**src/rtl/egr_rrs_pkg.sv**
```systemverilog
// rtl/egr_rrs_pkg.sv - shared defaults and types for the egress response reorder buffer
package egr_rrs_pkg;

  localparam int RRS_NUM_TAGS = 16;
  localparam int RRS_DATA_W   = 64;
  localparam int RRS_TAG_W    = $clog2(RRS_NUM_TAGS);

  typedef logic [RRS_TAG_W-1:0]  rrs_tag_t;
  typedef logic [RRS_DATA_W-1:0] rrs_data_t;
  // Tag index plus one wrap bit so full and empty stay distinguishable.
  typedef logic [RRS_TAG_W:0]    rrs_ptr_t;

  function automatic rrs_tag_t rrs_ptr_idx(input rrs_ptr_t p);
    return p[RRS_TAG_W-1:0];
  endfunction

endpackage

```
**src/rtl/egr_rrs_rob_if.sv**
```systemverilog
// rtl/egr_rrs_rob_if.sv - tag allocation, mesh response and in-order output bundle
interface egr_rrs_rob_if
  import egr_rrs_pkg::*;
#(
  parameter int NUM_TAGS = RRS_NUM_TAGS,
  parameter int DATA_W   = RRS_DATA_W
);
  localparam int TAG_W = $clog2(NUM_TAGS);

  logic              alloc_req;
  logic              alloc_gnt;
  logic [TAG_W-1:0]  alloc_tag;
  logic              rsp_valid;
  logic [TAG_W-1:0]  rsp_tag;
  logic [DATA_W-1:0] rsp_data;
  logic              out_valid;
  logic              out_ready;
  logic [TAG_W-1:0]  out_tag;
  logic [DATA_W-1:0] out_data;
  logic [TAG_W:0]    occupancy;
  logic              rsp_err;

  modport master (
    output alloc_req, rsp_valid, rsp_tag, rsp_data, out_ready,
    input  alloc_gnt, alloc_tag, out_valid, out_tag, out_data, occupancy, rsp_err
  );

  modport slave (
    input  alloc_req, rsp_valid, rsp_tag, rsp_data, out_ready,
    output alloc_gnt, alloc_tag, out_valid, out_tag, out_data, occupancy, rsp_err
  );

endinterface

```
**src/rtl/egr_rrs_rob_mem.sv**
```systemverilog
// rtl/egr_rrs_rob_mem.sv - response payload store, one write port and one async read port
module egr_rrs_rob_mem
  import egr_rrs_pkg::*;
#(
  parameter int DEPTH = RRS_NUM_TAGS,
  parameter int WIDTH = RRS_DATA_W,
  localparam int AW   = $clog2(DEPTH)
) (
  input  logic             clk,
  input  logic             we,
  input  logic [AW-1:0]    waddr,
  input  logic [WIDTH-1:0] wdata,
  input  logic [AW-1:0]    raddr,
  output logic [WIDTH-1:0] rdata
);

  logic [WIDTH-1:0] mem [DEPTH];

  always_ff @(posedge clk) begin
    if (we) begin
      mem[waddr] <= wdata;
    end
  end

  assign rdata = mem[raddr];

endmodule

```
**src/rtl/egr_rrs_rob.sv**
```systemverilog
// rtl/egr_rrs_rob.sv - reorder buffer returning mesh read responses in tag allocation order
module egr_rrs_rob
  import egr_rrs_pkg::*;
#(
  parameter int NUM_TAGS = RRS_NUM_TAGS,
  parameter int DATA_W   = RRS_DATA_W
) (
  input  logic         clk,
  input  logic         rst,
  egr_rrs_rob_if.slave bus
);

  localparam int TAG_W = $clog2(NUM_TAGS);
  localparam int PTR_W = TAG_W + 1;

  logic [PTR_W-1:0]    head_q;
  logic [PTR_W-1:0]    tail_q;
  logic [PTR_W-1:0]    occ;
  logic [TAG_W-1:0]    head_idx;
  logic [TAG_W-1:0]    tail_idx;
  logic [TAG_W-1:0]    rsp_off;
  logic [NUM_TAGS-1:0] rcvd_q;
  logic [NUM_TAGS-1:0] rcvd_d;
  logic                full;
  logic                gnt;
  logic                in_window;
  logic                rsp_legal;
  logic                pop;
  logic                rsp_err_q;
  logic [DATA_W-1:0]   rd_data;

  assign head_idx = head_q[TAG_W-1:0];
  assign tail_idx = tail_q[TAG_W-1:0];
  assign occ      = tail_q - head_q;
  assign full     = (occ == PTR_W'(NUM_TAGS));

  // Full is judged on pre-edge state only; a same-cycle pop never frees a slot.
  assign gnt = bus.alloc_req & ~full & ~rst;

  // Distance from head modulo NUM_TAGS; inside the window iff below occupancy.
  assign rsp_off   = bus.rsp_tag - head_idx;
  assign in_window = ({1'b0, rsp_off} < occ);
  assign rsp_legal = bus.rsp_valid & in_window & ~rcvd_q[bus.rsp_tag] & ~rst;

  assign pop = rcvd_q[head_idx] & bus.out_ready & ~rst;

  // A legal response never targets the popping head slot, since that rcvd bit is set.
  always_comb begin
    rcvd_d = rcvd_q;
    if (rsp_legal) begin
      rcvd_d[bus.rsp_tag] = 1'b1;
    end
    if (pop) begin
      rcvd_d[head_idx] = 1'b0;
    end
  end

  always_ff @(posedge clk) begin
    if (rst) begin
      head_q    <= '0;
      tail_q    <= '0;
      rcvd_q    <= '0;
      rsp_err_q <= 1'b0;
    end else begin
      if (gnt) begin
        tail_q <= tail_q + PTR_W'(1);
      end
      if (pop) begin
        head_q <= head_q + PTR_W'(1);
      end
      rcvd_q    <= rcvd_d;
      rsp_err_q <= bus.rsp_valid & ~rsp_legal;
    end
  end

  egr_rrs_rob_mem #(
    .DEPTH (NUM_TAGS),
    .WIDTH (DATA_W)
  ) u_mem (
    .clk   (clk),
    .we    (rsp_legal),
    .waddr (bus.rsp_tag),
    .wdata (bus.rsp_data),
    .raddr (head_idx),
    .rdata (rd_data)
  );

  assign bus.alloc_gnt = gnt;
  assign bus.alloc_tag = tail_idx;
  assign bus.out_valid = rcvd_q[head_idx] & ~rst;
  assign bus.out_tag   = head_idx;
  assign bus.out_data  = rd_data;
  assign bus.occupancy = rst ? '0 : occ;
  assign bus.rsp_err   = rsp_err_q;

endmodule

```
**src/flat_wrapper.sv**
```systemverilog
// flat-port wrapper written by rule: the top's interface ports become plain ports
module egr_rrs_rob_flat import egr_rrs_pkg::*;
#(
  parameter int NUM_TAGS = RRS_NUM_TAGS,
  parameter int DATA_W   = RRS_DATA_W
)
  (clk, rst, bus_alloc_req, bus_rsp_valid, bus_rsp_tag, bus_rsp_data, bus_out_ready, bus_alloc_gnt, bus_alloc_tag, bus_out_valid, bus_out_tag, bus_out_data, bus_occupancy, bus_rsp_err);
  egr_rrs_rob_if #(.NUM_TAGS(NUM_TAGS), .DATA_W(DATA_W)) bus_i ();
  input  logic clk;
  input  logic rst;
  input wire logic [$bits(bus_i.alloc_req)-1:0] bus_alloc_req;
  input wire logic [$bits(bus_i.rsp_valid)-1:0] bus_rsp_valid;
  input wire logic [$bits(bus_i.rsp_tag)-1:0] bus_rsp_tag;
  input wire logic [$bits(bus_i.rsp_data)-1:0] bus_rsp_data;
  input wire logic [$bits(bus_i.out_ready)-1:0] bus_out_ready;
  output wire logic [$bits(bus_i.alloc_gnt)-1:0] bus_alloc_gnt;
  output wire logic [$bits(bus_i.alloc_tag)-1:0] bus_alloc_tag;
  output wire logic [$bits(bus_i.out_valid)-1:0] bus_out_valid;
  output wire logic [$bits(bus_i.out_tag)-1:0] bus_out_tag;
  output wire logic [$bits(bus_i.out_data)-1:0] bus_out_data;
  output wire logic [$bits(bus_i.occupancy)-1:0] bus_occupancy;
  output wire logic [$bits(bus_i.rsp_err)-1:0] bus_rsp_err;
  assign bus_i.alloc_req = bus_alloc_req;
  assign bus_i.rsp_valid = bus_rsp_valid;
  assign bus_i.rsp_tag = bus_rsp_tag;
  assign bus_i.rsp_data = bus_rsp_data;
  assign bus_i.out_ready = bus_out_ready;
  assign bus_alloc_gnt = bus_i.alloc_gnt;
  assign bus_alloc_tag = bus_i.alloc_tag;
  assign bus_out_valid = bus_i.out_valid;
  assign bus_out_tag = bus_i.out_tag;
  assign bus_out_data = bus_i.out_data;
  assign bus_occupancy = bus_i.occupancy;
  assign bus_rsp_err = bus_i.rsp_err;
  egr_rrs_rob #(.NUM_TAGS(NUM_TAGS), .DATA_W(DATA_W)) u_core (.clk(clk), .rst(rst), .bus(bus_i));
endmodule
```
**config.mk**
```make
export PLATFORM = asap7
export DESIGN_NAME = egr_rrs_rob_flat
export DESIGN_NICKNAME = d
export VERILOG_FILES = /design/src/rtl/egr_rrs_pkg.sv /design/src/rtl/egr_rrs_rob_if.sv /design/src/rtl/egr_rrs_rob_mem.sv /design/src/rtl/egr_rrs_rob.sv /design/src/flat_wrapper.sv
export SDC_FILE = /design/constraint.sdc
export NUM_CORES = 1
export LEC_CHECK = 0
export BUFFER_PORTS_ARGS = -buffer_cell BUFx2_ASAP7_75t_R
export CAP_MARGIN = 20
export CORE_ASPECT_RATIO = 1.4
export CORE_UTILIZATION = 63
export CORNER = BC
export DETAILED_ROUTE_END_ITERATION = 10
export GPL_TIMING_DRIVEN = 0
export PLACE_DENSITY = 0.86
export SLEW_MARGIN = 20
export SYNTH_ARGS = -nofsm -noshare
export SYNTH_HDL_FRONTEND = slang
export SYNTH_SLANG_ARGS = --single-unit
```
**constraint.sdc**
```tcl
# times in ps, capacitances in fF
create_clock -name clk -period 471 [get_ports clk]
set_clock_uncertainty 20 [all_clocks]
set_input_delay 47.1 -clock clk [delete_from_list [all_inputs] [get_ports clk]]
set_output_delay 47.1 -clock clk [all_outputs]
set_load 5 [all_outputs]
```
**asap7_excerpts/config.mk**
```make
# Excerpt of asap7/config.mk
# The design's config.mk overrides what is set with ?=.
export DONT_USE_CELLS          = *x1p*_ASAP7* *xp*_ASAP7*
export DONT_USE_CELLS          += SDF* ICG*
export IO_PLACER_H             ?= M4
export IO_PLACER_V             ?= M5
export MIN_ROUTING_LAYER       ?= M2
export MIN_CLK_ROUTING_LAYER   ?= M4
export MAX_ROUTING_LAYER       ?= M7
```
**asap7_excerpts/tech.lef**
```lef
# Excerpt of asap7/lef/asap7_tech_1x_201209.lef
LAYER M1
  TYPE ROUTING ;
  DIRECTION VERTICAL ;
  PITCH 0.036 ;
  WIDTH 0.018 ;
END M1
LAYER M2
  TYPE ROUTING ;
  DIRECTION HORIZONTAL ;
  WIDTH 0.018 ;
  PITCH 0.045 0.036 ;
END M2
LAYER M3
  TYPE ROUTING ;
  DIRECTION VERTICAL ;
  PITCH 0.036 ;
  WIDTH 0.018 ;
END M3
LAYER M4
  TYPE ROUTING ;
  DIRECTION HORIZONTAL ;
  PITCH 0.048 ;
  WIDTH 0.024 ;
END M4
LAYER M5
  TYPE ROUTING ;
  DIRECTION VERTICAL ;
  PITCH 0.048 ;
  WIDTH 0.024 ;
END M5
LAYER M6
  TYPE ROUTING ;
  DIRECTION HORIZONTAL ;
  PITCH 0.064 ;
  WIDTH 0.032 ;
END M6
LAYER M7
  TYPE ROUTING ;
  DIRECTION VERTICAL ;
  PITCH 0.064 ;
  WIDTH 0.032 ;
  TYPE ROUTING ;
  DIRECTION VERTICAL ;
END M7
# Excerpt of asap7/lef/asap7sc7p5t_28_R_1x_220121a.lef
SITE asap7sc7p5t
  CLASS CORE ;
  SIZE 0.054 BY 0.270 ;
END asap7sc7p5t
```
**asap7_excerpts/setRC.tcl**
```tcl
# Excerpt of asap7/setRC.tcl
# kohm/um and fF/um, for estimates until the routed wires are extracted.
set_layer_rc -layer M2 -resistance 4.62311E-02 -capacitance 1.84542E-01
set_layer_rc -layer M3 -resistance 3.63251E-02 -capacitance 1.53955E-01
set_layer_rc -layer M4 -resistance 2.03083E-02 -capacitance 1.89434E-01
set_layer_rc -layer M5 -resistance 1.93005E-02 -capacitance 1.71593E-01
set_layer_rc -layer M6 -resistance 1.18619E-02 -capacitance 1.76146E-01
set_layer_rc -layer M7 -resistance 1.25311E-02 -capacitance 1.47030E-01
set_wire_rc -signal -resistance 3.23151E-02 -capacitance 1.73323E-01
set_wire_rc -clock -resistance 5.13971E-02 -capacitance 1.44549E-01
```
**asap7_excerpts/cells.lib**
```liberty
/* An excerpt, not the whole library; the values are those that the flow read. It holds, for a
   selection of cell families, the type with the most instances after synthesis of the first run. It
   also covers part of the worst setup path after synthesis of the first run. Some of that path's
   arcs have their delay table, with only the index points near the path's slews and loads. Of an
   arc's conditions, only those that set its delay on the path are kept. Further tables are
   examples, with their first few index points only. All files have the units and conditions of the
   first. Other cells, attributes and tables are omitted. */
/* asap7/lib/NLDM/asap7sc7p5t_AO_RVT_FF_nldm_211120.lib.gz */
library (asap7sc7p5t_AO_RVT_FF_nldm_211120) {
  delay_model : table_lookup;
  capacitive_load_unit (1,ff);
  leakage_power_unit : "1pW";
  time_unit : "1ps";
  voltage_unit : "1V";
  input_threshold_pct_fall : 50;
  input_threshold_pct_rise : 50;
  nom_temperature : 0;
  nom_voltage : 0.77;
  output_threshold_pct_fall : 50;
  output_threshold_pct_rise : 50;
  slew_lower_threshold_pct_fall : 10;
  slew_lower_threshold_pct_rise : 10;
  slew_upper_threshold_pct_fall : 90;
  slew_upper_threshold_pct_rise : 90;
  operating_conditions (PVT_0P77V_0C) {
    process : 1;
    temperature : 0;
    voltage : 0.77;
  }
  lu_table_template (delay_template_7x7_x1) {
    variable_1 : input_net_transition;
    variable_2 : total_output_net_capacitance;
  }
  power_lut_template (power_template_7x7_x1) {
    variable_1 : input_transition_time;
    variable_2 : total_output_net_capacitance;
  }
  cell (AO21x1_ASAP7_75t_R) {
    area : 0.08748;
    leakage_power () {
      value : 82.0151;
    }
    pin (Y) {
      direction : output;
      function : "(A1 * A2) + (B)";
      internal_power () {
        related_pin : "B";
        when : "(!A1 * !A2)";
        rise_power (power_template_7x7_x1) {
          index_1 ("5, 10");
          index_2 ("0.72, 1.44");
          values ( \
            "0.124563, 0.130423", \
            "0.118582, 0.123404" \
          );
        }
      }
    }
    pin (A1) {
      direction : input;
      capacitance : 0.620008;
      rise_capacitance : 0.620008;
      fall_capacitance : 0.611597;
    }
    pin (A2) {
      direction : input;
      capacitance : 0.634173;
      rise_capacitance : 0.634173;
      fall_capacitance : 0.634001;
    }
    pin (B) {
      direction : input;
      capacitance : 0.634463;
      rise_capacitance : 0.626818;
      fall_capacitance : 0.634463;
    }
  }
  cell (AO21x2_ASAP7_75t_R) {
    area : 0.10206;
    pin (Y) {
      direction : output;
      function : "(A1 * A2) + (B)";
      timing () {
        related_pin : "A2";
        timing_sense : positive_unate;
        timing_type : combinational;
        cell_rise (delay_template_7x7_x1) {
          index_1 ("10, 20");
          index_2 ("1.44, 2.88");
          values ( \
            "16.5757, 19.0694", \
            "19.1779, 21.6981" \
          );
        }
      }
    }
    pin (A1) {
      direction : input;
      capacitance : 0.619635;
      rise_capacitance : 0.619635;
      fall_capacitance : 0.612907;
    }
    pin (A2) {
      direction : input;
      capacitance : 0.635558;
      rise_capacitance : 0.635482;
      fall_capacitance : 0.635558;
    }
    pin (B) {
      direction : input;
      capacitance : 0.635811;
      rise_capacitance : 0.628616;
      fall_capacitance : 0.635811;
    }
  }
}
/* asap7/lib/NLDM/asap7sc7p5t_INVBUF_RVT_FF_nldm_220122.lib.gz */
library (asap7sc7p5t_INVBUF_RVT_FF_nldm_211120) {
  lu_table_template (delay_template_7x7_x1) {
    variable_1 : input_net_transition;
    variable_2 : total_output_net_capacitance;
  }
  cell (BUFx6f_ASAP7_75t_R) {
    area : 0.1458;
    pin (Y) {
      direction : output;
      function : "A";
      timing () {
        related_pin : "A";
        timing_sense : positive_unate;
        timing_type : combinational;
        cell_fall (delay_template_7x7_x1) {
          index_1 ("10, 20");
          index_2 ("5.76, 11.52");
          values ( \
            "14.9841, 17.745", \
            "18.0847, 20.795" \
          );
        }
      }
    }
    pin (A) {
      direction : input;
      capacitance : 1.33316;
      rise_capacitance : 1.33316;
      fall_capacitance : 1.32962;
    }
  }
  cell (INVx1_ASAP7_75t_R) {
    area : 0.04374;
    leakage_power () {
      value : 32.6162;
    }
    pin (Y) {
      direction : output;
      function : "!A";
    }
    pin (A) {
      direction : input;
      capacitance : 0.683716;
      rise_capacitance : 0.683678;
      fall_capacitance : 0.683716;
    }
  }
}
/* asap7/lib/NLDM/asap7sc7p5t_OA_RVT_FF_nldm_211120.lib.gz */
library (asap7sc7p5t_OA_RVT_FF_nldm_211120) {
  lu_table_template (delay_template_7x7_x1) {
    variable_1 : input_net_transition;
    variable_2 : total_output_net_capacitance;
  }
  cell (OA211x2_ASAP7_75t_R) {
    area : 0.11664;
    pin (Y) {
      direction : output;
      function : "(A1 * B * C) + (A2 * B * C)";
      timing () {
        related_pin : "B";
        timing_sense : positive_unate;
        timing_type : combinational;
        when : "(A1 * A2 * C)";
        cell_fall (delay_template_7x7_x1) {
          index_1 ("5, 10, 20");
          index_2 ("1.44, 2.88, 5.76");
          values ( \
            "25.5709, 28.4498, 33.0229", \
            "27.1545, 30.0301, 34.6137", \
            "30.2822, 33.1619, 37.7473" \
          );
        }
      }
    }
    pin (A1) {
      direction : input;
      capacitance : 0.541166;
      rise_capacitance : 0.536639;
      fall_capacitance : 0.541166;
    }
    pin (A2) {
      direction : input;
      capacitance : 0.570419;
      rise_capacitance : 0.570067;
      fall_capacitance : 0.570419;
    }
    pin (B) {
      direction : input;
      capacitance : 0.437017;
      rise_capacitance : 0.437017;
      fall_capacitance : 0.430291;
    }
    pin (C) {
      direction : input;
      capacitance : 0.447261;
      rise_capacitance : 0.447261;
      fall_capacitance : 0.439142;
    }
  }
}
/* asap7/lib/NLDM/asap7sc7p5t_SIMPLE_RVT_FF_nldm_211120.lib.gz */
library (asap7sc7p5t_SIMPLE_RVT_FF_nldm_250407) {
  lu_table_template (delay_template_7x7) {
    variable_1 : input_net_transition;
    variable_2 : total_output_net_capacitance;
  }
  cell (AND3x1_ASAP7_75t_R) {
    area : 0.08748;
    cell_leakage_power : 64.4823;
    leakage_power () {
      value : 64.4823;
    }
    pin (Y) {
      direction : output;
      function : "(A * B * C)";
    }
    pin (A) {
      direction : input;
      capacitance : 0.653322;
      rise_capacitance : 0.652422;
      fall_capacitance : 0.653322;
    }
    pin (B) {
      direction : input;
      capacitance : 0.612447;
      rise_capacitance : 0.612447;
      fall_capacitance : 0.601276;
    }
    pin (C) {
      direction : input;
      capacitance : 0.645417;
      rise_capacitance : 0.645417;
      fall_capacitance : 0.633478;
    }
  }
  cell (FAx1_ASAP7_75t_R) {
    area : 0.20412;
    pin (CON) {
      direction : output;
      function : "(!A * !B) + (!A * !CI) + (!B * !CI)";
      timing () {
        related_pin : "A";
        timing_sense : negative_unate;
        timing_type : combinational;
        when : "(B * !CI)";
        cell_rise (delay_template_7x7) {
          index_1 ("20, 40");
          index_2 ("1.44, 2.88, 5.76");
          values ( \
            "21.6702, 29.188, 44.1122", \
            "25.9933, 33.9715, 48.9465" \
          );
        }
      }
    }
    pin (SN) {
      direction : output;
      function : "(A * B * !CI) + (A * !B * CI) + (!A * B * CI) + (!A * !B * !CI)";
    }
    pin (A) {
      direction : input;
      capacitance : 2.04328;
      rise_capacitance : 2.04328;
      fall_capacitance : 2.0414;
    }
    pin (B) {
      direction : input;
      capacitance : 2.24198;
      rise_capacitance : 2.23871;
      fall_capacitance : 2.24198;
    }
    pin (CI) {
      direction : input;
      capacitance : 1.65129;
      rise_capacitance : 1.64904;
      fall_capacitance : 1.65129;
    }
  }
  cell (NAND2x1_ASAP7_75t_R) {
    area : 0.08748;
    cell_leakage_power : 73.0228;
    leakage_power () {
      value : 73.0228;
    }
    pin (Y) {
      direction : output;
      function : "(!A) + (!B)";
    }
    pin (A) {
      direction : input;
      capacitance : 1.07898;
      rise_capacitance : 1.07898;
      fall_capacitance : 1.04531;
    }
    pin (B) {
      direction : input;
      capacitance : 1.08055;
      rise_capacitance : 1.07894;
      fall_capacitance : 1.08055;
    }
  }
  cell (NAND2x2_ASAP7_75t_R) {
    area : 0.1458;
    pin (Y) {
      direction : output;
      function : "(!A) + (!B)";
      timing () {
        related_pin : "B";
        timing_sense : negative_unate;
        timing_type : combinational;
        cell_rise (delay_template_7x7) {
          index_1 ("5, 10, 20, 40");
          index_2 ("1.44, 2.88");
          values ( \
            "6.34255, 8.44249", \
            "7.92297, 10.0419", \
            "10.1703, 12.9648", \
            "13.4707, 17.103" \
          );
        }
      }
    }
    pin (A) {
      direction : input;
      capacitance : 2.09909;
      rise_capacitance : 2.09909;
      fall_capacitance : 2.03619;
    }
    pin (B) {
      direction : input;
      capacitance : 2.22176;
      rise_capacitance : 2.21795;
      fall_capacitance : 2.22176;
    }
  }
  cell (OR3x1_ASAP7_75t_R) {
    area : 0.08748;
    pin (Y) {
      direction : output;
      function : "(A) + (B) + (C)";
      timing () {
        related_pin : "C";
        timing_sense : positive_unate;
        timing_type : combinational;
        cell_fall (delay_template_7x7) {
          index_1 ("5, 10, 20");
          index_2 ("0.72, 1.44, 2.88");
          values ( \
            "19.7481, 22.3152, 26.5745", \
            "20.6325, 23.1986, 27.4568", \
            "22.3352, 24.8895, 29.1497" \
          );
        }
      }
    }
    pin (A) {
      direction : input;
      capacitance : 0.653695;
      rise_capacitance : 0.653695;
      fall_capacitance : 0.652467;
    }
    pin (B) {
      direction : input;
      capacitance : 0.613187;
      rise_capacitance : 0.60146;
      fall_capacitance : 0.613187;
    }
    pin (C) {
      direction : input;
      capacitance : 0.646268;
      rise_capacitance : 0.633163;
      fall_capacitance : 0.646268;
    }
  }
}
/* asap7/lib/NLDM/asap7sc7p5t_SEQ_RVT_FF_nldm_220123.lib */
library (asap7sc7p5t_SEQ_RVT_FF_nldm_220123) {
  power_lut_template (passive_power_template_7x1) {
    variable_1 : input_transition_time;
  }
  cell (DFFHQNx1_ASAP7_75t_R) {
    area : 0.2916;
    leakage_power () {
      value : 150.698;
    }
    pin (QN) {
      direction : output;
      function : "IQN";
    }
    pin (CLK) {
      direction : input;
      capacitance : 0.52201;
      rise_capacitance : 0.517449;
      fall_capacitance : 0.52201;
      internal_power () {
        when : "(!D * !QN)";
        fall_power (passive_power_template_7x1) {
          index_1 ("5, 10");
          values ( \
            "0.729938, 0.724046" \
          );
        }
      }
    }
    pin (D) {
      direction : input;
      capacitance : 0.62135;
      rise_capacitance : 0.62135;
      fall_capacitance : 0.619256;
    }
    ff (IQN,IQNN) {
      clocked_on : "CLK";
      next_state : "!D";
    }
  }
}
```
# [Cells and area after synthesis of the first run, for the excerpt's cell types]
[synth_cell_usage] cell_type="DFFHQNx1" n=1055 total_area_um2=307.638
[synth_cell_usage] cell_type="AO21x1" n=1024 total_area_um2=89.580
[synth_cell_usage] cell_type="INVx1" n=734 total_area_um2=32.105
[synth_cell_usage] cell_type="AND3x1" n=716 total_area_um2=62.636
[synth_cell_usage] cell_type="NAND2x1" n=594 total_area_um2=51.963
[synth_cell_usage] cell_type="OA211x2" n=466 total_area_um2=54.354
[synth_cell_usage] cell_type="AO21x2" n=201 total_area_um2=20.514
[synth_cell_usage] cell_type="OR3x1" n=70 total_area_um2=6.124
[synth_cell_usage] cell_type="BUFx6f" n=25 total_area_um2=3.645
[synth_cell_usage] cell_type="NAND2x2" n=11 total_area_um2=1.604
[synth_cell_usage] cell_type="FAx1" n=4 total_area_um2=0.816
[synth_cell_usage] cell_type="types not in the excerpt (25)" n=1199 total_area_um2=115.474
[synth_cell_usage] cell_type="all cells" n=6099 total_area_um2=746.452

# [Slew, load and delay along the worst setup path after synthesis of the first run]
# No wires, ideal clock.
[synth_path_start] kind="flip-flop to flip-flop" launch_clk_at_ps=0.0
[synth_path_arcs] cell_type="DFFHQNx1" arc="CLK->QN" edge_in_out="rise->rise" input_transition_ps=0.0 output_load_fF=4.28 cell_delay_ps=45.4
[synth_path_arcs] cell_type="BUFx2" arc="A->Y" edge_in_out="rise->rise" input_transition_ps=33.7 output_load_fF=6.57 cell_delay_ps=27.2
[synth_path_arcs] cell_type="INVx1" arc="A->Y" edge_in_out="rise->fall" input_transition_ps=22.9 output_load_fF=3.82 cell_delay_ps=17.3
[synth_path_arcs] cell_type="FAx1" arc="A->CON" edge_in_out="fall->rise" input_transition_ps=23.1 output_load_fF=1.83 cell_delay_ps=24.4
[synth_path_arcs] cell_type="INVx1" arc="A->Y" edge_in_out="rise->fall" input_transition_ps=38.9 output_load_fF=1.65 cell_delay_ps=13.7
[synth_path_arcs] cell_type="FAx1" arc="CI->SN" edge_in_out="fall->fall" input_transition_ps=16.9 output_load_fF=2.24 cell_delay_ps=48.9
[synth_path_arcs] cell_type="AO22x1" arc="A1->Y" edge_in_out="fall->fall" input_transition_ps=42.1 output_load_fF=1.18 cell_delay_ps=27.5
[synth_path_arcs] cell_type="OR3x1" arc="C->Y" edge_in_out="fall->fall" input_transition_ps=11.0 output_load_fF=0.63 cell_delay_ps=20.5
[synth_path_arcs] cell_type="OA21x2" arc="B->Y" edge_in_out="fall->fall" input_transition_ps=8.7 output_load_fF=0.43 cell_delay_ps=12.2
[synth_path_arcs] cell_type="OA211x2" arc="B->Y" edge_in_out="fall->fall" input_transition_ps=6.4 output_load_fF=1.33 cell_delay_ps=25.8
[synth_path_arcs] cell_type="BUFx6f" arc="A->Y" edge_in_out="fall->fall" input_transition_ps=11.0 output_load_fF=6.46 cell_delay_ps=15.6
[synth_path_arcs] cell_type="OA211x2" arc="A1->Y" edge_in_out="fall->fall" input_transition_ps=8.9 output_load_fF=2.60 cell_delay_ps=25.4
[synth_path_arcs] cell_type="BUFx12f" arc="A->Y" edge_in_out="fall->fall" input_transition_ps=14.2 output_load_fF=17.83 cell_delay_ps=18.5
[synth_path_arcs] cell_type="NAND2x2" arc="B->Y" edge_in_out="fall->rise" input_transition_ps=12.6 output_load_fF=1.67 cell_delay_ps=8.9
[synth_path_arcs] cell_type="BUFx4f" arc="A->Y" edge_in_out="rise->rise" input_transition_ps=13.8 output_load_fF=6.93 cell_delay_ps=18.0
[synth_path_arcs] cell_type="BUFx3" arc="A->Y" edge_in_out="rise->rise" input_transition_ps=13.6 output_load_fF=6.35 cell_delay_ps=19.2
[synth_path_arcs] cell_type="AO21x2" arc="A2->Y" edge_in_out="rise->rise" input_transition_ps=15.9 output_load_fF=0.62 cell_delay_ps=16.7
[synth_capture] arrival_ps=385.2 required_ps=436.0 slack_ps=50.7

==> results.md, run 1 <==
- Drt first pass iters: 6
- Synth Instances: 6099
- CTS max path bufs: 3
- RR Endpoint: u_core.u_mem.mem[12][19]
- GRT Total Usage: 18.42%
- Leakage: 612.0 nW
- Root Driver: BUFx8
- HP Class: input port to flip-flop
- Starting Density: 63.44%
- DR WL/cell: 3.020 um
- 1st-iter DRT viols: 1523
- PwrDens: 8001 nW/um^2
- Most common cell on crit path: BUFx2
- Post-synth cell types: 36
- Chip Height: about 43 um
- Max Freq: approximately 2.1 GHz
- Final hold vios: 0
- Max Slew Vio Count: 0
- Die W: 31.09 um
- Setup ws final: 2.807 ps
- Syn nets: 6176
- Endpoints failing setup: 0
- Status: complete, no violations
- Die ar.: between 1000 and 1500 um^2
- Max H-tree Level: 2
- CTS buffer count: 49
- Final period utilization: 99.40%
- Crit end category: output port
- Post-route non-filler standard cell count: 6976
- Hold path depth: 5
- Synthesized area: approximately 750 um^2
- Sequential cell area fraction in the yosys report: 41.21%
- Worst setup path class: flip-flop to output port
- Worst slew pin tran: 107.9 ps
- Core Area: 1177 um^2
- Largest net degree at the start of global routing: 29
- R2R setup slack: 8 ps
- RSZ-0062 raised after global routing: false
- ANT nets after route: 0
- # rows: 150
- CTS clk-pin slew, worst paths: about 17 ps
- Global-route wire length before repair: approximately 30000 um
- Hold Path Origin: bus_rsp_data[32]
- Critical-path cell list: BUFx2 > BUFx2 > BUFx2 > BUFx2 > AO21x1 > AO21x1 > AO21x1 > AO21x1 > BUFx2
- Cells after DPL: around 6600
- N_diodes: 0
- Io pins: 153
- Vias in the first global route: 51420
- CP arrival: approximately 400 ps
- R2R Path Start: u_core.head_q[0]
- Critical path's slowest cell: DFFHQNx1
- Synth Register Bits: 1055
- WL final: 21070 um
- Avg Cell Area, Syn: 0.1224 um^2
- Clk sinks: 1055
- CP max stage delay: approximately 46 ps
- Startpoint Class: flip-flop
- Final #Nets: between 6000 and 7000
- Maximum net fanout on the critical path: 10
- Peak VDD IR: 4.960 mV
- R2R cell count: 18
- Tot Pwr: 6.470 mW
- Buffers added on ports: 152
- Warnings, synthesis: 1
- Hold slack final: 8.410 ps
- DR vias/cell: 8.448
- DRC viols: 0
- Hold EP: u_core.u_mem.mem[2][32]
- Post-Place Setup Slack: -16.46 ps
- CTS tree: done
- Minimum clock period: 468.2 ps
- GR Overflow Total: 0
- Fraction of layout cells with a size suffix above 1: a little under a third
- Max-cap violations: 0
- Worst relative slew slack: 66.28%
- Worst-skew pair later-pin latency: roughly 84 ps
- Data required time of the worst path: 404 ps
- Vias post-DR: 58940
- RD Place Congestion: between 0.6 and 0.7
- Hpwl dp: 15100 um
- Synthesis-to-finish area growth: 8.325%
[layer usage]
metal / routed length [um] / share of wire (%) / track usage [%] / up-vias
M1: - / - / - / 21320
M4: 3105 / 15 / 4.539 / 640
M5: 1189 / 5.6 / 6.372 / 30
M3: 10650 / 51 / 40.17 / 5533
M2: 6054 / 29 / 38.35 / 31400
M7: 37 / 0.18 / 0.2297 / -
M6: 31 / 0.15 / 0.004661 / 12
[what timing repair did]
action / CTS / global route
setup buffers: 1 / 3
resized for setup: 1 / 2
hold endpoints to repair: 940 / 0
hold buffers: 256 / 0
pin swaps: 0 / 1
endpoints found under the setup margin: 253 / 182
[cell usage in the layout, fill, tap and decap left out, types with 135 or more instances in the layout]
| master | instances |
|---|---|
| AND3x1 | 716 |
| AO21x1 | 1024 |
| AO21x2 | 201 |
| AOI21x1 | 135 |
| BUFx2 | 864 |
| DFFHQNx1 | 1054 |
| INVx1 | 733 |
| NAND2x1 | 594 |
| NOR2x1 | 137 |
| OA211x2 | 466 |
| OA21x2 | 264 |
[cells by family (layout without fill, tap and decap cells)]
logic type,after synthesis,after routing,synth area share [%]
buffers and inverters,1350,1851,11.62
AND/OR/NAND/NOR,1564,1564,18.49
flip-flops,1055,1055,41.21
AO/OA/AOI/OAI,2115,2115,28.33
XOR/XNOR,11,11,0.2363
adder cells (fa/ha/maj),4,4,0.1094
[report_power, final]
group	internal, mW	switching, mW
Sequential	3.53	0.0597
Clock	1.18	1.21
Combinational	0.221	0.265
[state kept, by name, summed over array words and instances (netlist names), named ones only]
signal	flops
u_core.bus.rsp_err	1
u_core.head_q	5
u_core.rcvd_q	16
u_core.tail_q	5
u_core.u_mem.mem	1024
[cell type report]
class	instances	area, um^2
Clock inverter	15	1.516
Timing Repair Buffer	412	30.09
Fill cell	6016	368.0
Buffer	614	54.37
Multi-Input combinational cell	3694	352.1
Sequential cell	1055	307.7
Clock buffer	74	19.52
Inverter	736	32.37
Tap cell	376	10.96
[cell usage after synthesis (all sizes together)]
master	instances	share of area, %
BUF	614	7.3
OR3	70	0.82
XNOR2	10	0.21
AO221	2	0.039
NOR2	137	1.6
OA21	264	3.6
AND2	25	0.32
AND4	6	0.082
AOI21	135	2.1
NAND3	2	0.061
FA	4	0.11
AND5	1	0.016
AND3	716	8.4
NAND2	605	7.2
AO21	1225	15
OAI21	5	0.078
DFFHQN	1055	41
XOR2	1	0.021
OA211	466	7.3
OR2	2	0.023
AOI211	2	0.047
INV	736	4.3
AOI22	1	0.020
AOI221	14	0.38
AO22	1	0.018
[critical path, delay by kind of cell (launching register included)]
family          cells  cell delay, ps
flops               1              46
compound gates      4              70
buf+inv             5             177
[worst max path at each step]
stage	from	to	slack, ps
5_1_grt	u_core.head_q[0]	u_core.u_mem.mem[12][19]	1
2_1_floorplan	u_core.head_q[1]	u_core.u_mem.mem[14][13]	51
3_5_place_dp	u_core.head_q[1]	u_core.u_mem.mem[14][34]	-16
4_1_cts	u_core.head_q[1]	u_core.u_mem.mem[12][22]	3
3_3_place_gp	u_core.head_q[1]	u_core.u_mem.mem[14][33]	-14
6_report	flip-flop	bus_out_data[61]	3
[through the flow]
stage | instance area, um^2 | TNS (ps) | utilization, %
global route | 808.6 | 0 | 68.72
detailed placement | 768.5 | -1315 | 65.31
global placement | 768.5 | -843.4 | 65.31
finish | 808.6 | 0 | 68.72
CTS | 808.3 | 0 | 68.70
floorplan | 746.5 | 0 | -
Power figures use the tool's default switching activity.
==> run 2, diff against run 1 <==
--- a/config.mk
+++ b/config.mk
@@ -13,6 +13,7 @@
 export DETAILED_ROUTE_END_ITERATION = 10
 export GPL_TIMING_DRIVEN = 0
 export PLACE_DENSITY = 0.86
+export REMOVE_ABC_BUFFERS = 1
 export SLEW_MARGIN = 20
 export SYNTH_ARGS = -nofsm -noshare
 export SYNTH_HDL_FRONTEND = slang
==> results.md, run 2 (synthesis gave the netlist of run 1 again) <==
- Status: finished with violations
- Failing checks: negative setup slack
- Clk sinks: 1055 (unchanged)
- Starting Density: 63.44% (unchanged)
- Chip Height: 42.73 um (unchanged)
- # rows: 150 (unchanged)
- R2R cell count: 14 (-4)
- Vias in the first global route: 50290 (-2.2%)
- Top layer in use: M7
- PwrDens: 8084 nW/um^2 (+1.0%)
- RD Place Congestion: 0.5332 (-17%)
- Top flop regs: u_core.u_mem.mem: 1024 flops, u_core.rcvd_q: 16 flops
- ANT nets after route: 0 (unchanged)
- CP max stage delay: 58 ps (+12 ps)
- Crit path max-delay family: compound AO/OA/AOI/OAI gates
- Max H-tree Level: 2 (unchanged)
- R2R Path Start: u_core.head_q[0]
- CTS clk-pin slew, worst paths: 19 ps (+2 ps)
- Largest net degree at the start of global routing: 75 (+160%)
- Post-Place Setup Slack: -157.2 ps (-140.8 ps)
- Max-cap violations: 0 (unchanged)
- Worst-skew pair later-pin latency: 84 ps (about the same)
- Worst setup path class: flip-flop to flip-flop
- N_diodes: 0 (unchanged)
- Max Slew Vio Count: 0 (unchanged)
- Io pins: 153 (unchanged)
- Most common cell after layout, fill and taps aside: DFFHQNx1
- Worst relative slew slack: 23.42% (-43 points)
- Core Area: 1177 um^2 (unchanged)
- Fill count: 5131 (-15%)
- Die W: 31.09 um (unchanged)
- Max Freq: 2.083 GHz (-2.5%)
- Critical-path cell list: BUFx6f > OR2x2 > FAx1 > INVx1 > FAx1 > AO22x2 > OR3x1 > OA21x2 > OA211x2 > OA211x2 > BUFx16f > NAND2x2 > BUFx16f > AO21x2
- Minimum clock period: 480.2 ps (+11.98 ps)
- Die ar.: 1328 um^2 (unchanged)
- Global-route wire length before repair: 27370 um (-9.0%)
- Crit end category: flip-flop
- Vias post-DR: 57950 (-1.7%)
- DR vias/cell: 8.718 (+3.2%)
- Data required time of the worst path: 521 ps (+118 ps)
- Final hold vios: 0 (unchanged)
- Critical path's slowest cell: DFFHQNx2
- CTS max path bufs: 3 (unchanged)
- M3 WL: 9792 um (-8.0%)
- CP arrival: 531 ps (+130 ps)
- WL final: 19680 um (-6.6%)
- Critical path origin: u_core.head_q[0]
- Leakage: 664.8 nW (+8.6%)
- GR Overflow Total: 0 (unchanged)
- Wire length on M4: 3584 um (+15%)
- Final #Nets: 6307 (-5.0%)
- Synthesis-to-finish area growth: 9.299%
- Hold Path Origin: bus_rsp_data[11]
- Worst slew pin tran: 245.1 ps (+137.2 ps)
- Drt first pass iters: 5 (-1)
- DR WL/cell: 2.960 um (-2.0%)
- Commonest cells after routing, fill and taps aside: DFFHQNx1 (1049), AO21x1 (1024), INVx1 (730)
- HP Class: input port to flip-flop
- Hold slack final: 6.763 ps (-1.647 ps)
- Setup ws final: -9.172 ps (-11.98 ps)
- Fraction of layout cells with a size suffix above 1: 28.40% (-3.4 points)
- Reg with most FFs: u_core.u_mem.mem
- Final period utilization: 101.9% (+2.5 points)
- CTS tree: done
- Buffers & Inverters on Critical Path: 4 (-1)
- Root Driver: BUFx8
- Startpoint Class: flip-flop
- Peak VDD IR: 4.459 mV (-10%)
- Maximum net fanout on the critical path: 26 (+16)
- Endpoints failing setup: 100 (+100)
- Stages on the worst setup path: 14 (+5)
- DRC viols: 0 (unchanged)
- Max reg flops: 1024 (unchanged)
- 1st-iter DRT viols: 1746 (+15%)
- M2 WL: 5622 um (-7.1%)
- Hpwl dp: 10140 um (-33%)
- Buffers added on ports: 152 (unchanged)
- CTS buffer count: 50 (+2.0%)
- GRT Total Usage: 15.98% (-2.4 points)
- Hold path depth: 5 (unchanged)
run 2: cell count changes in the layout (fill, tap and decap cells not counted), sizes merged:
cell,before,now
OA211,466,467
BUF,1100,765
AND2,25,28
CKINVDC,1,2
NAND2,605,606
run 2: per-stage QoR:
stage	area, um^2	util [%]	power (mW)	cells	TNS [ps]
final	815.9	69.34	6.596	6647	-342.0
after global routing	815.9	69.34	6.670	6647	-400.6
after CTS	804.5	68.37	6.563	6557	0
after detailed placement	756.5	64.30	4.121	6155	-98471
after global placement	714.1	60.70	4.099	6013	-832040
after floorplan	692.1	-	3.992	5485	-442553
run 2: tightest hold or removal path, stage by stage:
cell	delay, ps
BUFx2	10
BUFx2	12
BUFx2	12
BUFx2	22
AO21x1	20
run 2: worst paths after layout:
path | to | slack [ps]
setup reg to reg | u_core.u_mem.mem[13][7] | -9
hold reg to reg | u_core.rcvd_q[3] | 24
hold / removal | u_core.u_mem.mem[10][11] | 7
setup / recovery | u_core.u_mem.mem[13][7] | -9
run 2: timing repair:
item,in CTS,in global routing
cloned,15,31
pin swaps,19,60
endpoints found under the setup margin,1087,885
hold buffers,252,0
setup buffers,46,63
hold endpoints to repair,1051,0
resized for setup,23,42
run 2: area by class of cell:
cell class	count	area (um^2)	area share, %
multi-input combinational	3699	353.2	43.29
sequential	1055	307.8	37.72
timing repair buffer	687	87.68	10.75
inverter	736	32.99	4.044
clock buffer	78	21.55	2.641
tap	376	10.96	1.344
clock inverter	15	1.604	0.1966
timing repair inverter	1	0.1166	0.01430
run 2: where the power goes:
| part | total, mW | internal, mW | switching (mW) |
|---|---|---|---|
| combinational | 0.463 | 0.219 | 0.244 |
| sequential | 3.59 | 3.53 | 0.0601 |
| clock | 2.54 | 1.31 | 1.23 |
| total | 6.60 | 5.07 | 1.53 |
run 2: routing by layer:
metal  GRT usage, %  vias up
M1                -    20670
M2            36.74    30580
M3            34.69     6074
M4            3.481      600
M5            2.526       23
M6                0        6
M7                0        -
==> run 3, diff against run 2 <==
--- a/config.mk
+++ b/config.mk
@@ -14,6 +14,7 @@
 export GPL_TIMING_DRIVEN = 0
 export PLACE_DENSITY = 0.86
 export REMOVE_ABC_BUFFERS = 1
+export SKIP_CTS_REPAIR_TIMING = 1
 export SLEW_MARGIN = 20
 export SYNTH_ARGS = -nofsm -noshare
 export SYNTH_HDL_FRONTEND = slang
==> constraint.sdc (replaced) <==
# times in ps, capacitances in fF
create_clock -name clk -period 471 [get_ports clk]
set_clock_uncertainty 20 [all_clocks]
set_input_delay 23.55 -clock clk [delete_from_list [all_inputs] [get_ports clk]]
set_output_delay 23.55 -clock clk [all_outputs]
set_load 5 [all_outputs]
==> results.md, run 3 (synthesis gave the netlist of run 1 again) <==
- Critical-path cell list: INVx11 > AND2x4 > FAx1 > INVx1 > FAx1 > BUFx3 > AO22x2 > OR3x1 > OA21x2 > OA211x2 > BUFx3 > OA211x2 > BUFx16f > NAND2x2 > BUFx12f > BUFx16f > BUFx16f > AO21x1
- RSZ-0062 raised after global routing: true
- Worst-skew pair later-pin latency: 85 ps (about the same)
- Reg with most FFs: u_core.u_mem.mem
- Max Slew Vio Count: 0 (unchanged)
- Clk sinks: 1055 (unchanged)
- ANT nets after route: 0 (unchanged)
- CTS buffer count: 50 (unchanged)
- Starting Density: 63.44% (unchanged)
- Commonest cells after routing, fill and taps aside: DFFHQNx1 (1049), AO21x1 (1024), INVx1 (730)
- DRC viols: 0 (unchanged)
- DR WL/cell: 2.821 um (-4.7%)
- M2 WL: 5663 um (+0.73%)
- 1st-iter DRT viols: 1509 (-14%)
- RD Place Congestion: 0.5332 (unchanged)
- Crit path max-delay family: buffers and inverters
- Buffers & Inverters on Critical Path: 8 (+4)
- DR vias/cell: 8.563 (-1.8%)
- Internal cell power: 5.082 mW (+0.33%)
- HP Class: input port to flip-flop
- Hpwl dp: 10140 um (unchanged)
- Top flop regs: u_core.u_mem.mem: 1024 flops, u_core.rcvd_q: 16 flops
- Crit end category: flip-flop
- Data required time of the worst path: 520 ps (about the same)
- Setup ws final: -25.40 ps (-16.23 ps)
- Leakage: 663.3 nW (-0.22%)
- Critical path's slowest cell: DFFHQNx2
- Minimum clock period: 496.4 ps (+16.23 ps)
- CTS clk-pin slew, worst paths: 17 ps (-2 ps)
- # rows: 150 (unchanged)
- Clock power share: 38.3% (-0.2 points)
- R2R Path Start: u_core.head_q[0]
- Vias post-DR: 57770 (-0.31%)
- Area of the multi-input gates: 353.0 um^2 (about the same)
- Max H-tree Level: 2 (unchanged)
- Die W: 31.09 um (unchanged)
- Endpoints failing setup: 114 (+14%)
- Failing checks: negative setup slack
- Maximum net fanout on the critical path: 20 (-23%)
- Die ar.: 1328 um^2 (unchanged)
- Worst slew pin tran: 207.8 ps (-37.23 ps)
- Root Driver: BUFx8
- Buffers added on ports: 152 (unchanged)
- Post-route non-filler standard cell count: 6746 (+1.5%)
- Top layer in use: M7
- Final period utilization: 105.4% (+3.4 points)
- Vias in the first global route: 48190 (-4.2%)
- Sw power: 1.528 mW (-0.11%)
- Final hold vios: 0 (unchanged)
- Startpoint Class: flip-flop
- CP arrival: 546 ps (+15 ps)
- Most common cell on crit path: BUFx16f
- Fill count: 5165 (+0.66%)
- Wire length on M4: 3267 um (-8.8%)
- Global-route wire length before repair: 26100 um (-4.7%)
- Hold Path Origin: bus_rsp_data[17]
- Combinational Power Share: 7.3% (+0.3 points)
- Worst setup path class: flip-flop to flip-flop
- Max reg flops: 1024 (unchanged)
- CTS tree: done
- Final #Nets: 6406 (+1.6%)
- Sequential power share: 54.3% (-0.2 points)
- M3 WL: 9516 um (-2.8%)
- GRT Total Usage: 15.17% (-0.81 points)
- Io pins: 153 (unchanged)
- Tot Pwr: 6.611 mW (+0.23%)
- Most common cell after layout, fill and taps aside: DFFHQNx1
- Chip Height: 42.73 um (unchanged)
- N_diodes: 0 (unchanged)
- Core Area: 1177 um^2 (unchanged)
- Switching share of total power: 23.12% (-0.077 points)
- Synthesis-to-finish area growth: 10.07%
- R2R setup slack: -25 ps (-16 ps)
- Largest net degree at the start of global routing: 75 (unchanged)
- Seq. cell area: 307.8 um^2 (unchanged)
- WL final: 19030 um (-3.3%)
- CP max stage delay: 59 ps (about the same)
- Peak VDD IR: 4.388 mV (-1.6%)
- CTS max path bufs: 3 (unchanged)
- Max Freq: 2.014 GHz (-3.3%)
- PwrDens: 8045 nW/um^2 (-0.48%)
- Status: finished with violations
- Drt first pass iters: 5 (unchanged)
- Critical path origin: u_core.head_q[0]
- Worst relative slew slack: 35.05% (+12 points)
- GR Overflow Total: 0 (unchanged)
- Fraction of layout cells with a size suffix above 1: 29.51% (+1.1 points)
- Cells after DPL: 6155 (unchanged)
- Max-cap violations: 0 (unchanged)
[run 3: worst paths after layout]
| check | to | cells after the start |
|---|---|---|
| max | u_core.u_mem.mem[3][53] | 18 |
| min | u_core.u_mem.mem[10][17] | 6 |
| max reg2reg | u_core.u_mem.mem[3][53] | 18 |
| min reg2reg | u_core.u_mem.mem[1][2] | 2 |
[run 3: per-layer routing]
layer  up-vias  track usage [%]
M5          16            1.994
M6           4                0
M4         498            3.391
M7           -                0
M3        5509            32.95
M2       30880            35.15
M1       20870                -
[run 3: per-stage QoR]
step                      setup slack (ps)  setup TNS (ps)  area [um^2]  util, %  hold WS [ps]
after floorplan                      -2328         -438402        692.1        -        -1.185
after CTS                           -163.7         -102382        779.7    66.26        -62.68
after detailed placement            -157.2          -98471        756.5    64.30         22.28
final                               -25.40          -704.0        821.7    69.83         2.087
after global placement               -4068         -822879        714.1    60.70         22.50
after global routing                -22.47          -759.1        821.7    69.83       -0.2098
[run 3: power by group through the flow]
| stage | clock [mW] | combinational, mW | sequential, mW |
|---|---|---|---|
| after floorplan | 0 | 0.282 | 3.71 |
| after global placement | 0 | 0.387 | 3.71 |
| after detailed placement | 0 | 0.406 | 3.72 |
| after CTS | 2.51 | 0.409 | 3.60 |
| after global routing | 2.60 | 0.501 | 3.59 |
| final | 2.53 | 0.485 | 3.59 |
[run 3: area by class of cell]
cell class | count | share of cell area (%)
Inverter | 736 | 4.017
Clock buffer | 78 | 2.623
Multi-Input combinational cell | 3698 | 42.96
Clock inverter | 15 | 0.1952
Timing Repair Buffer | 788 | 11.41
Sequential cell | 1055 | 37.46
Tap cell | 376 | 1.334
[run 3: worst reg2reg max path, stage delays in order (launching register included)]
cell and delay [ps]:
DFFHQNx2 59, INVx11 8, AND2x4 16, FAx1 22
INVx1 15, FAx1 33, BUFx3 21, AO22x2 22
OR3x1 20, OA21x2 14, OA211x2 32, BUFx3 17
OA211x2 31, BUFx16f 22, NAND2x2 35, BUFx12f 21
BUFx16f 15, BUFx16f 34, AO21x1 26
